`src/rtl/mvagu.sv`:
```
// mvagu: multi-loop address generator for one MVU memory bank.
// Walks an NLOOPS-deep nest of signed jumps (loop 0 innermost) from a latched
// base address and streams the addresses over a valid/ready handshake.
// Optional feature macro MVAGU_PLANE_EN adds a bit-plane inner loop that emits
// prec consecutive addresses (base+off+p) for every loop position.
module mvagu #(
    parameter int BWADDR   = 15,
    parameter int BWLENGTH = 8,
    parameter int NLOOPS   = 5,
    parameter int BPREC    = 6
) (
    input  logic                         clk,
    input  logic                         rst_n,
    input  logic                         clr,
    input  logic                         start,
    input  logic [BWADDR-1:0]            baseaddr,
    input  logic [NLOOPS*BWADDR-1:0]     jumps,
    input  logic [NLOOPS*BWLENGTH-1:0]   lengths,
    input  logic [BPREC-1:0]             prec,
    output logic                         busy,
    output logic                         done,
    output logic [BWADDR-1:0]            addr_out,
    output logic                         addr_valid,
    input  logic                         addr_ready,
    output logic                         msb,
    output logic                         last,
    output logic [NLOOPS-1:0]            on_j
);

    typedef enum logic [1:0] {
        ST_IDLE = 2'd0,
        ST_RUN  = 2'd1,
        ST_DONE = 2'd2
    } state_t;

    localparam logic [BWLENGTH-1:0] LEN_ONE = BWLENGTH'(1);
    localparam logic [NLOOPS-1:0]   ONJ_ONE = NLOOPS'(1);

    // Smallest loop index whose counter has not yet reached its length.
    function automatic int first_open(
        input logic [NLOOPS*BWLENGTH-1:0] cnt,
        input logic [NLOOPS*BWLENGTH-1:0] len
    );
        int k;
        k = NLOOPS - 1;
        for (int i = NLOOPS - 1; i >= 0; i--) begin
            if (cnt[i*BWLENGTH +: BWLENGTH] != len[i*BWLENGTH +: BWLENGTH]) begin
                k = i;
            end else begin
                k = k;
            end
        end
        return k;
    endfunction

    state_t                       state_r;
    logic [BWADDR-1:0]            base_r;
    logic [NLOOPS*BWADDR-1:0]     jumps_r;
    logic [NLOOPS*BWLENGTH-1:0]   lengths_r;
    logic [NLOOPS*BWLENGTH-1:0]   cnt_r;
    logic [BWADDR-1:0]            off_r;

    int                           step_k_s;
    logic [NLOOPS*BWLENGTH-1:0]   cnt_step_s;
    logic [BWADDR-1:0]            off_step_s;
    logic [NLOOPS-1:0]            onj_step_s;
    logic                         all_max_step_s;

    logic                         hs_s;
    logic                         start_acc_s;
    logic                         finish_s;
    logic                         plane_inc_s;
    logic                         loop_step_s;

    logic                         plane_last_s;
    logic                         plane_next_last_s;
    logic                         start_plane_last_s;
    logic                         pm1_zero_s;

    assign hs_s        = (state_r == ST_RUN) && addr_valid && addr_ready;
    assign start_acc_s = (state_r == ST_IDLE) && start && !clr;
    assign finish_s    = hs_s && last && !clr;
    assign plane_inc_s = hs_s && !last && !plane_last_s && !clr;
    assign loop_step_s = hs_s && !last && plane_last_s && !clr;

`ifdef MVAGU_PLANE_EN
    logic [BPREC-1:0] plane_r;
    logic [BPREC-1:0] pm1_r;
    logic [BPREC-1:0] pm1_s;

    // prec of zero behaves like one plane; keep P-1 for the end-of-plane compare.
    assign pm1_s = (prec == '0) ? '0 : (prec - BPREC'(1));

    // Bit-plane counter: advances on every handshake until the last plane.
    always_ff @(posedge clk or negedge rst_n) begin
        if (!rst_n) begin
            plane_r <= '0;
            pm1_r   <= '0;
        end else if (clr) begin
            plane_r <= '0;
        end else if (start_acc_s) begin
            plane_r <= '0;
            pm1_r   <= pm1_s;
        end else if (plane_inc_s) begin
            plane_r <= plane_r + BPREC'(1);
        end else if (loop_step_s) begin
            plane_r <= '0;
        end
    end

    assign plane_last_s       = (plane_r == pm1_r);
    assign plane_next_last_s  = ((plane_r + BPREC'(1)) == pm1_r);
    assign start_plane_last_s = (pm1_s == '0);
    assign pm1_zero_s         = (pm1_r == '0);
`else
    logic prec_unused_s;
    assign prec_unused_s      = ^prec;
    assign plane_last_s       = 1'b1;
    assign plane_next_last_s  = 1'b0;
    assign start_plane_last_s = 1'b1;
    assign pm1_zero_s         = 1'b1;
`endif

    // Next loop position: clear the loops below the stepping loop, bump it, add its jump.
    always_comb begin
        step_k_s   = first_open(cnt_r, lengths_r);
        cnt_step_s = cnt_r;
        for (int i = 0; i < NLOOPS; i++) begin
            if (i < step_k_s) begin
                cnt_step_s[i*BWLENGTH +: BWLENGTH] = '0;
            end else if (i == step_k_s) begin
                cnt_step_s[i*BWLENGTH +: BWLENGTH] = cnt_r[i*BWLENGTH +: BWLENGTH] + LEN_ONE;
            end else begin
                cnt_step_s[i*BWLENGTH +: BWLENGTH] = cnt_r[i*BWLENGTH +: BWLENGTH];
            end
        end
        off_step_s     = off_r + jumps_r[step_k_s*BWADDR +: BWADDR];
        onj_step_s     = ONJ_ONE << step_k_s;
        all_max_step_s = (cnt_step_s == lengths_r);
    end

    // Sequencer FSM with registered address/flag outputs.
    always_ff @(posedge clk or negedge rst_n) begin
        if (!rst_n) begin
            state_r    <= ST_IDLE;
            base_r     <= '0;
            jumps_r    <= '0;
            lengths_r  <= '0;
            cnt_r      <= '0;
            off_r      <= '0;
            busy       <= 1'b0;
            done       <= 1'b0;
            addr_out   <= '0;
            addr_valid <= 1'b0;
            msb        <= 1'b0;
            last       <= 1'b0;
            on_j       <= '0;
        end else if (clr) begin
            state_r    <= ST_IDLE;
            busy       <= 1'b0;
            done       <= 1'b0;
            addr_valid <= 1'b0;
        end else begin
            case (state_r)
                ST_IDLE: begin
                    done <= 1'b0;
                    if (start_acc_s) begin
                        state_r    <= ST_RUN;
                        base_r     <= baseaddr;
                        jumps_r    <= jumps;
                        lengths_r  <= lengths;
                        cnt_r      <= '0;
                        off_r      <= '0;
                        busy       <= 1'b1;
                        addr_valid <= 1'b1;
                        addr_out   <= baseaddr;
                        msb        <= 1'b1;
                        last       <= (lengths == '0) && start_plane_last_s;
                        on_j       <= '0;
                    end
                end
                ST_RUN: begin
                    if (finish_s) begin
                        state_r    <= ST_DONE;
                        busy       <= 1'b0;
                        done       <= 1'b1;
                        addr_valid <= 1'b0;
                    end else if (plane_inc_s) begin
                        // Next plane of the same position: address simply increments.
                        addr_out <= addr_out + BWADDR'(1);
                        msb      <= 1'b0;
                        on_j     <= '0;
                        last     <= plane_next_last_s && (cnt_r == lengths_r);
                    end else if (loop_step_s) begin
                        cnt_r    <= cnt_step_s;
                        off_r    <= off_step_s;
                        addr_out <= base_r + off_step_s;
                        msb      <= 1'b1;
                        on_j     <= onj_step_s;
                        last     <= all_max_step_s && pm1_zero_s;
                    end
                end
                ST_DONE: begin
                    state_r <= ST_IDLE;
                    done    <= 1'b0;
                end
                default: begin
                    state_r    <= ST_IDLE;
                    busy       <= 1'b0;
                    done       <= 1'b0;
                    addr_valid <= 1'b0;
                end
            endcase
        end
    end

endmodule

```
`config.mk`:
```
export PLATFORM = ihp-sg13g2
export DESIGN_NAME = mvagu
export DESIGN_NICKNAME = d
export VERILOG_FILES = /design/src/rtl/mvagu.sv
export SDC_FILE = /design/constraint.sdc
export NUM_CORES = 1
export LEC_CHECK = 0
export BUFFER_PORTS_ARGS = -buffer_cell sg13g2_buf_4
export CORE_MARGIN = 30
export CORE_UTILIZATION = 59
export DETAILED_ROUTE_END_ITERATION = 6
export GPL_TIMING_DRIVEN = 0
export PLACE_DENSITY = 0.82
export SETUP_SLACK_MARGIN = 0.4
export SYNTH_ARGS = -nofsm -noshare
export SYNTH_HDL_FRONTEND = slang
export SYNTH_SLANG_ARGS = --single-unit
```
`constraint.sdc`:
```
create_clock -name clk -period 4.1 [get_ports clk]
set_input_delay 0.82 -clock clk [delete_from_list [all_inputs] [get_ports clk]]
set_output_delay 0.82 -clock clk [all_outputs]
set_load 0.02 [all_outputs]
```
==> results of run 1 <==
## cells in the mapped netlist, types with 10 or more instances
cell and number:
xnor2_1 109, dfrbpq_1 211, nand2_1 142, mux2_1 121
o21ai_1 174, nand4_1 23, a21o_1 38, and2_1 21
nand3_1 39, buf_2 20, nor2b_1 11, buf_1 84
inv_1 48, nor3_1 26, nor2_1 66, nand2b_1 18
a21oi_1 63, a221oi_1 22, and3_1 10, and4_1 10
a22oi_1 24, xor2_1 31, nor4_1 30
## critical path: cells and delay by family (launching register included)
kind | cells | cell delay [ns]
xor+xnor | 3 | 0.29
flops | 1 | 0.18
buf+inv | 9 | 0.97
compound gates | 11 | 1.43
simple gates | 5 | 0.90
## how the worst max path moves through the flow
stage	from	endpoint	slack (ns)	cells after the start
2_1_floorplan	cnt_r[24]	addr_out[14]	0.78	24
3_3_place_gp	cnt_r[23]	addr_out[14]	0.1	22
3_5_place_dp	cnt_r[2]	addr_out[14]	-0.48	26
4_1_cts	cnt_r[0]	addr_out[14]	0.39	28
5_1_grt	cnt_r[2]	addr_out[14]	0.002	27
6_report	cnt_r[3]	addr_out[12]	0.21	28
## flip-flops by register name, summed over array words and instances (netlist names)
register    flops
addr_out       15
lengths_r      40
base_r         15
on_j            5
state_r         2
off_r          15
cnt_r          40
msb             1
jumps_r        75
done            1
last            1
addr_valid      1
## stage by stage
| stage | power [mW] | setup TNS (ns) | cell area [sq um] | cells | util (%) |
|---|---|---|---|---|---|
| after floorplan | 4.191 | 0 | 23200 | 1401 | - |
| after global placement | 4.607 | 0 | 25490 | 1559 | 65.57 |
| after detailed placement | 4.674 | -1.647 | 26180 | 1654 | 67.35 |
| after CTS | 6.434 | 0 | 28140 | 1736 | 72.40 |
| after global routing | 6.731 | 0 | 28690 | 1769 | 73.81 |
| final | 6.531 | 0 | 28690 | 1769 | 73.81 |
## cell families after synthesis
kind of cell,Yosys count
flip-flops,211
XOR/XNOR,140
buffers and inverters,170
AND/OR/NAND/NOR,432
AO/OA/AOI/OAI,324
multiplexers,124
## power breakdown
| part | total (mW) | internal, mW | switching (mW) |
|---|---|---|---|
| sequential | 3.40 | 3.21 | 0.184 |
| combinational | 1.41 | 0.686 | 0.728 |
| clock | 1.72 | 1.11 | 0.610 |
| total | 6.53 | 5.01 | 1.52 |
## repair_timing
item / in CTS / in global routing
setup endpoints to repair: 12 / 7
setup buffers: 48 / 33
pin swaps: 34 / 46
gates resized for setup: 39 / 45
## per-layer routing
layer | share of wire (%) | vias up | GRT usage, % | wire [um]
Metal1 | - | 5805 | - | -
Metal2 | 49 | 5721 | 29.93 | 30710
Metal3 | 42 | 761 | 18.17 | 26320
Metal4 | 8.4 | 37 | 0.9064 | 5281
Metal5 | 0.49 | - | 0.05218 | 309
## cell type report
cell class	instances	area, sq um	area share [%]
Clock buffer	34	1433	4.996
Inverter	48	261.3	0.9106
Buffer	122	1228	4.281
Timing Repair Buffer	334	3816	13.30
Multi-Input combinational cell	1020	11610	40.47
Sequential cell	211	10340	36.05
==> impl_metrics.tcl, run 1 <==
set metrics [dict create \
    initial_core_util_pct 59.67 \
    io_pins 166 \
    dr.pass1.iters 5 \
    path_class "flop to flop" \
    postCtsHoldBufs 0 \
    postLayoutSetupSlackWorst_ns 0.2071 \
    num_vias 12320 \
    std_cell_rows 52 \
    gr-total-overflow 0 \
    hold_class "flop to flop" \
    timing.rr.start "cnt_r[3]" \
    rrSetupSlack_ns 0.21 \
    grt_use_total_pct 11.94 \
    taps 0 \
    cts_tree "done" \
    drv_fanout 0 \
    fp.dieH_um 258.3 \
    synth_area_leader_cell "dfrbpq_1" \
    yosys_warnings 1 \
    via_per_inst 6.967 \
    arrival_ns 4.08 \
    cpMaxStageDelayCell "and4_2" \
    wl_per_cell_um 35.40 \
    ys_types 35 \
    grt_max_degree 9 \
    ctsHtreeMaxLevel 2 \
    yosysSeqAreaShare_pct 44.57 \
    synth_ff_type "dfrbpq_1" \
    synth_area_sq_um 23200 \
    ys_seq_elements 211 \
    synth.top_cell.area_share_pct 44.57 \
    setup_viol 0 \
    hold_violations 0 \
    synthXorXnorAreaFrac_pct 8.761 \
    path_max_fanout 8 \
    synth_area_per_cell_sq_um 16.56 \
    layout.nets 1910 \
    port_buffers 158 \
    area_growth_pct 23.69 \
    antenna_found_initial 0 \
    die_area_sq_um 66710 \
    die_w_um 258.3 \
    leakage_nw 870.4 \
    wirelength_um 62630 \
    max_stage_delay_ns 0.26 \
    relSlewSlack_pct 84.22 \
    cts_root_buf "buf_8" \
    cp-start-kind "flop" \
    cts_buffers 32 \
    syn_inst 1401 \
    insertion_delay_ns 0.31 \
    rsz0062_at_grt "true" \
    maxCapViolCount 0 \
    synth-simple-area-share_pct 16.66 \
    period_needed_ns 3.893 \
    hold_slack_ns 0.2848 \
    timing.final.crit_share_pct 94.95 \
    final_common_cell "buf_1" \
    drc 0 \
    hpwl_um 48680 \
    gp_congestion 0.5367 \
    hold_depth 1 \
    cts_buffer_depth 3 \
    grt_pass1_wl_um 90580 \
    synth_nets 1542 \
    worstHoldStart "msb" \
    cp.required_ns 4.29 \
    worst_pin_slew_ns 0.3956 \
    reg2reg_depth 28 \
    cts.sinks 211 \
    r2r-end "addr_out[12]" \
    clk_pin_slew_ns 0.03 \
    core_sq_um 38870 \
    drive_gt1_share_pct 17.35 \
    grt_pass1_vias 11820 \
    drtAntennaViolNets 0 \
    vdd_drop_max_mv 4.222 \
    p_per_area_nw_per_um2 227.6 \
    yosys-mux-area-fraction_pct 9.958 \
    mostFrequentLayoutCells "buf_1 (222), dfrbpq_1 (208), o21ai_1 (174)" \
    fill_cells 1628 \
    clock_skew_ns 0.006128 \
    slew_violations 0 \
    synth.area.top_cells "dfrbpq_1 (45%), mux2_1 (9.5%), xnor2_1 (6.8%)" \
    synth_comb_area_leader "simple AND/OR/NAND/NOR gates" \
    cp_common_cell "a221oi_1" \
    whs_endpoint "msb" \
    drtIter0Drc 1206 \
    fmax_mhz 256.9 \
    synth_compound_area_share_pct 14.04 \
    outcome "complete, no violations" \
    antennaDiodeCount 0 \
    end_kind "flop" \
    pre_cts_ws_ns -0.4850 \
]
Note: power is estimated with default switching activity, not from simulation.
==> run 2, diff against run 1 <==
--- a/config.mk
+++ b/config.mk
@@ -7,10 +7,11 @@
 export LEC_CHECK = 0
 export BUFFER_PORTS_ARGS = -buffer_cell sg13g2_buf_4
 export CORE_MARGIN = 30
-export CORE_UTILIZATION = 59
+export CORE_UTILIZATION = 60
+export CTS_BUF_LIST = sg13g2_buf_8
 export DETAILED_ROUTE_END_ITERATION = 6
 export GPL_TIMING_DRIVEN = 0
-export PLACE_DENSITY = 0.82
+export PLACE_DENSITY = 0.84
 export SETUP_SLACK_MARGIN = 0.4
 export SYNTH_ARGS = -nofsm -noshare
 export SYNTH_HDL_FRONTEND = slang
==> run 2 against run 1 <==
Net effect: final cell count increased by 1.4%; wire length shrank 0.53%; hold slack improved by 0.0050 ns; global-route usage barely moved; critical endpoint is now off_r[10].
==> impl_metrics.tcl, run 2 (same netlist as run 1, synthesis figures left out) <==
set metrics [dict create \
    via_per_inst 6.971 \
    hpwl_um 48880 \
    gp_congestion 0.5341 \
    hold_class "flop to flop" \
    hold_violations 0 \
    leakage_nw 823.8 \
    drive_gt1_share_pct 17.22 \
    maxCapViolCount 0 \
    antennaDiodeCount 0 \
    wirelength_um 62300 \
    fp.dieH_um 256.6 \
    relSlewSlack_pct 82.88 \
    initial_core_util_pct 61.29 \
    fin_cells 1794 \
    cts_tree "done" \
    grt_use_total_pct 11.93 \
    regMostFlops "jumps_r" \
    fill_cells 1560 \
    drtAntennaViolNets 0 \
    grt_pass1_vias 11710 \
    taps 0 \
    rrSetupSlack_ns 0.22 \
    fmax_mhz 257.6 \
    arrival_ns 4.03 \
    drtIter0Drc 1056 \
    antenna_found_initial 0 \
    grt_pass1_wl_um 89810 \
    final_common_cell "buf_1" \
    core_sq_um 37850 \
    drc 0 \
    cts_buffers 32 \
    dr.pass1.iters 5 \
    wl_per_cell_um 34.72 \
    outcome "complete, no violations" \
    largest_reg_flops 75 \
    largestRegisters "jumps_r: 75 flops, cnt_r: 40 flops, lengths_r: 40 flops" \
    gr-total-overflow 0 \
    place_inst 1654 \
    cts_buffer_depth 3 \
    end_kind "flop" \
    insertion_delay_ns 0.28 \
    cpMaxStageDelayCell "nor2_1" \
    std_cell_rows 51 \
    io_pins 166 \
    ctsHtreeMaxLevel 2 \
    worst_pin_slew_ns 0.4294 \
    p_per_area_nw_per_um2 211.1 \
    cp_common_cell "buf_1" \
    setup_viol 0 \
    cts_root_buf "buf_8" \
    cp.required_ns 4.25 \
    die_area_sq_um 65850 \
    layout.nets 1935 \
    period_needed_ns 3.883 \
    mostFrequentLayoutCells "buf_1 (245), dfrbpq_1 (208), o21ai_1 (174), buf_4 (174), nand2_1 (138)" \
    tns_ns 0 \
    rsz0062_at_grt "true" \
    area_growth_pct 21.79 \
    slew_violations 0 \
    timing.final.crit_share_pct 94.70 \
    max_stage_delay_ns 0.22 \
    clock_skew_ns 0.01321 \
    clk_pin_slew_ns 0.04 \
    cts.sinks 211 \
    grt_max_degree 9 \
    port_buffers 158 \
    vdd_drop_max_mv 3.402 \
    num_vias 12510 \
    drv_fanout 0 \
    cp-start-kind "flop" \
    path_class "flop to flop" \
    die_w_um 256.6 \
    postCtsHoldBufs 0 \
    total_power_mw 5.963 \
    path_max_fanout 8 \
]
-- run 2: changes by cell type in the layout (fill, tap and decap cells not counted), moves of 2 or more --
cell	delta
buf_2	-3
buf_8	+29
buf_4	+4
buf_1	+23
buf_16	-29
nor4_1	+2
nor4_2	-2
-- run 2: final timing paths --
kind                                start     endpoint  cells after the start
worst min register to register        msb          msb                      1
max in group asynchronous           rst_n  jumps_r[68]                      6
worst min-delay path                  msb          msb                      1
min in group asynchronous           rst_n     off_r[6]                      3
worst max register to register  cnt_r[14]    off_r[10]                     33
worst max-delay path            cnt_r[14]    off_r[10]                     33
-- run 2: repair_timing --
action / 4_1_cts / 5_1_grt
endpoints found under the setup margin: 13 / 9
setup buffers: 59 / 47
pin swaps: 32 / 45
gates resized for setup: 39 / 51
-- run 2: cell type report --
class | count | area [sq um] | area share [%]
multi-input cells | 1020 | 11590 | 41.03
flip-flops and latches | 211 | 10340 | 36.61
repair buffers | 359 | 4042 | 14.31
plain buffers | 122 | 1223 | 4.329
clock buffers | 33 | 778.4 | 2.755
inverters | 48 | 261.3 | 0.9249
clock inverters | 1 | 10.89 | 0.03854
-- run 2: through the flow --
| stage | setup slack, ns | utilization [%] | hold WS [ns] | area, sq um |
|---|---|---|---|---|
| final | 0.2175 | 74.64 | 0.2897 | 28250 |
| after detailed placement | -0.5525 | 69.17 | 0.2820 | 26180 |
| after CTS | 0.4007 | 72.86 | 0.2917 | 27580 |
| after global routing | 0.03365 | 74.64 | 0.3074 | 28250 |
| after global placement | 0.08084 | 67.35 | 0.2776 | 25490 |
| after floorplan | 0.7820 | - | 0.2667 | 23200 |
-- run 2: critical path, delay by kind of cell, from the launching register on --
kind	cells	cell delay [ns]
buffers and inverters	18	1.60
and+or+nand+nor	7	1.04
AOI/OAI and AO/OA	6	0.62
xor gates and xnor gates	2	0.29
DFF	1	0.19
-- run 2: power breakdown --
group	internal [mW]	switching [mW]
clock network	0.595	0.520
logic	0.719	0.737
registers	3.21	0.183
-- run 2: layer usage --
metal	wire length, um	part of all wire [%]	track usage [%]	vias up
Metal1	-	-	-	5839
Metal2	29650	48	30.21	5775
Metal3	26450	42	18.18	880
Metal4	6125	9.8	0.6222	12
Metal5	69	0.11	0	-
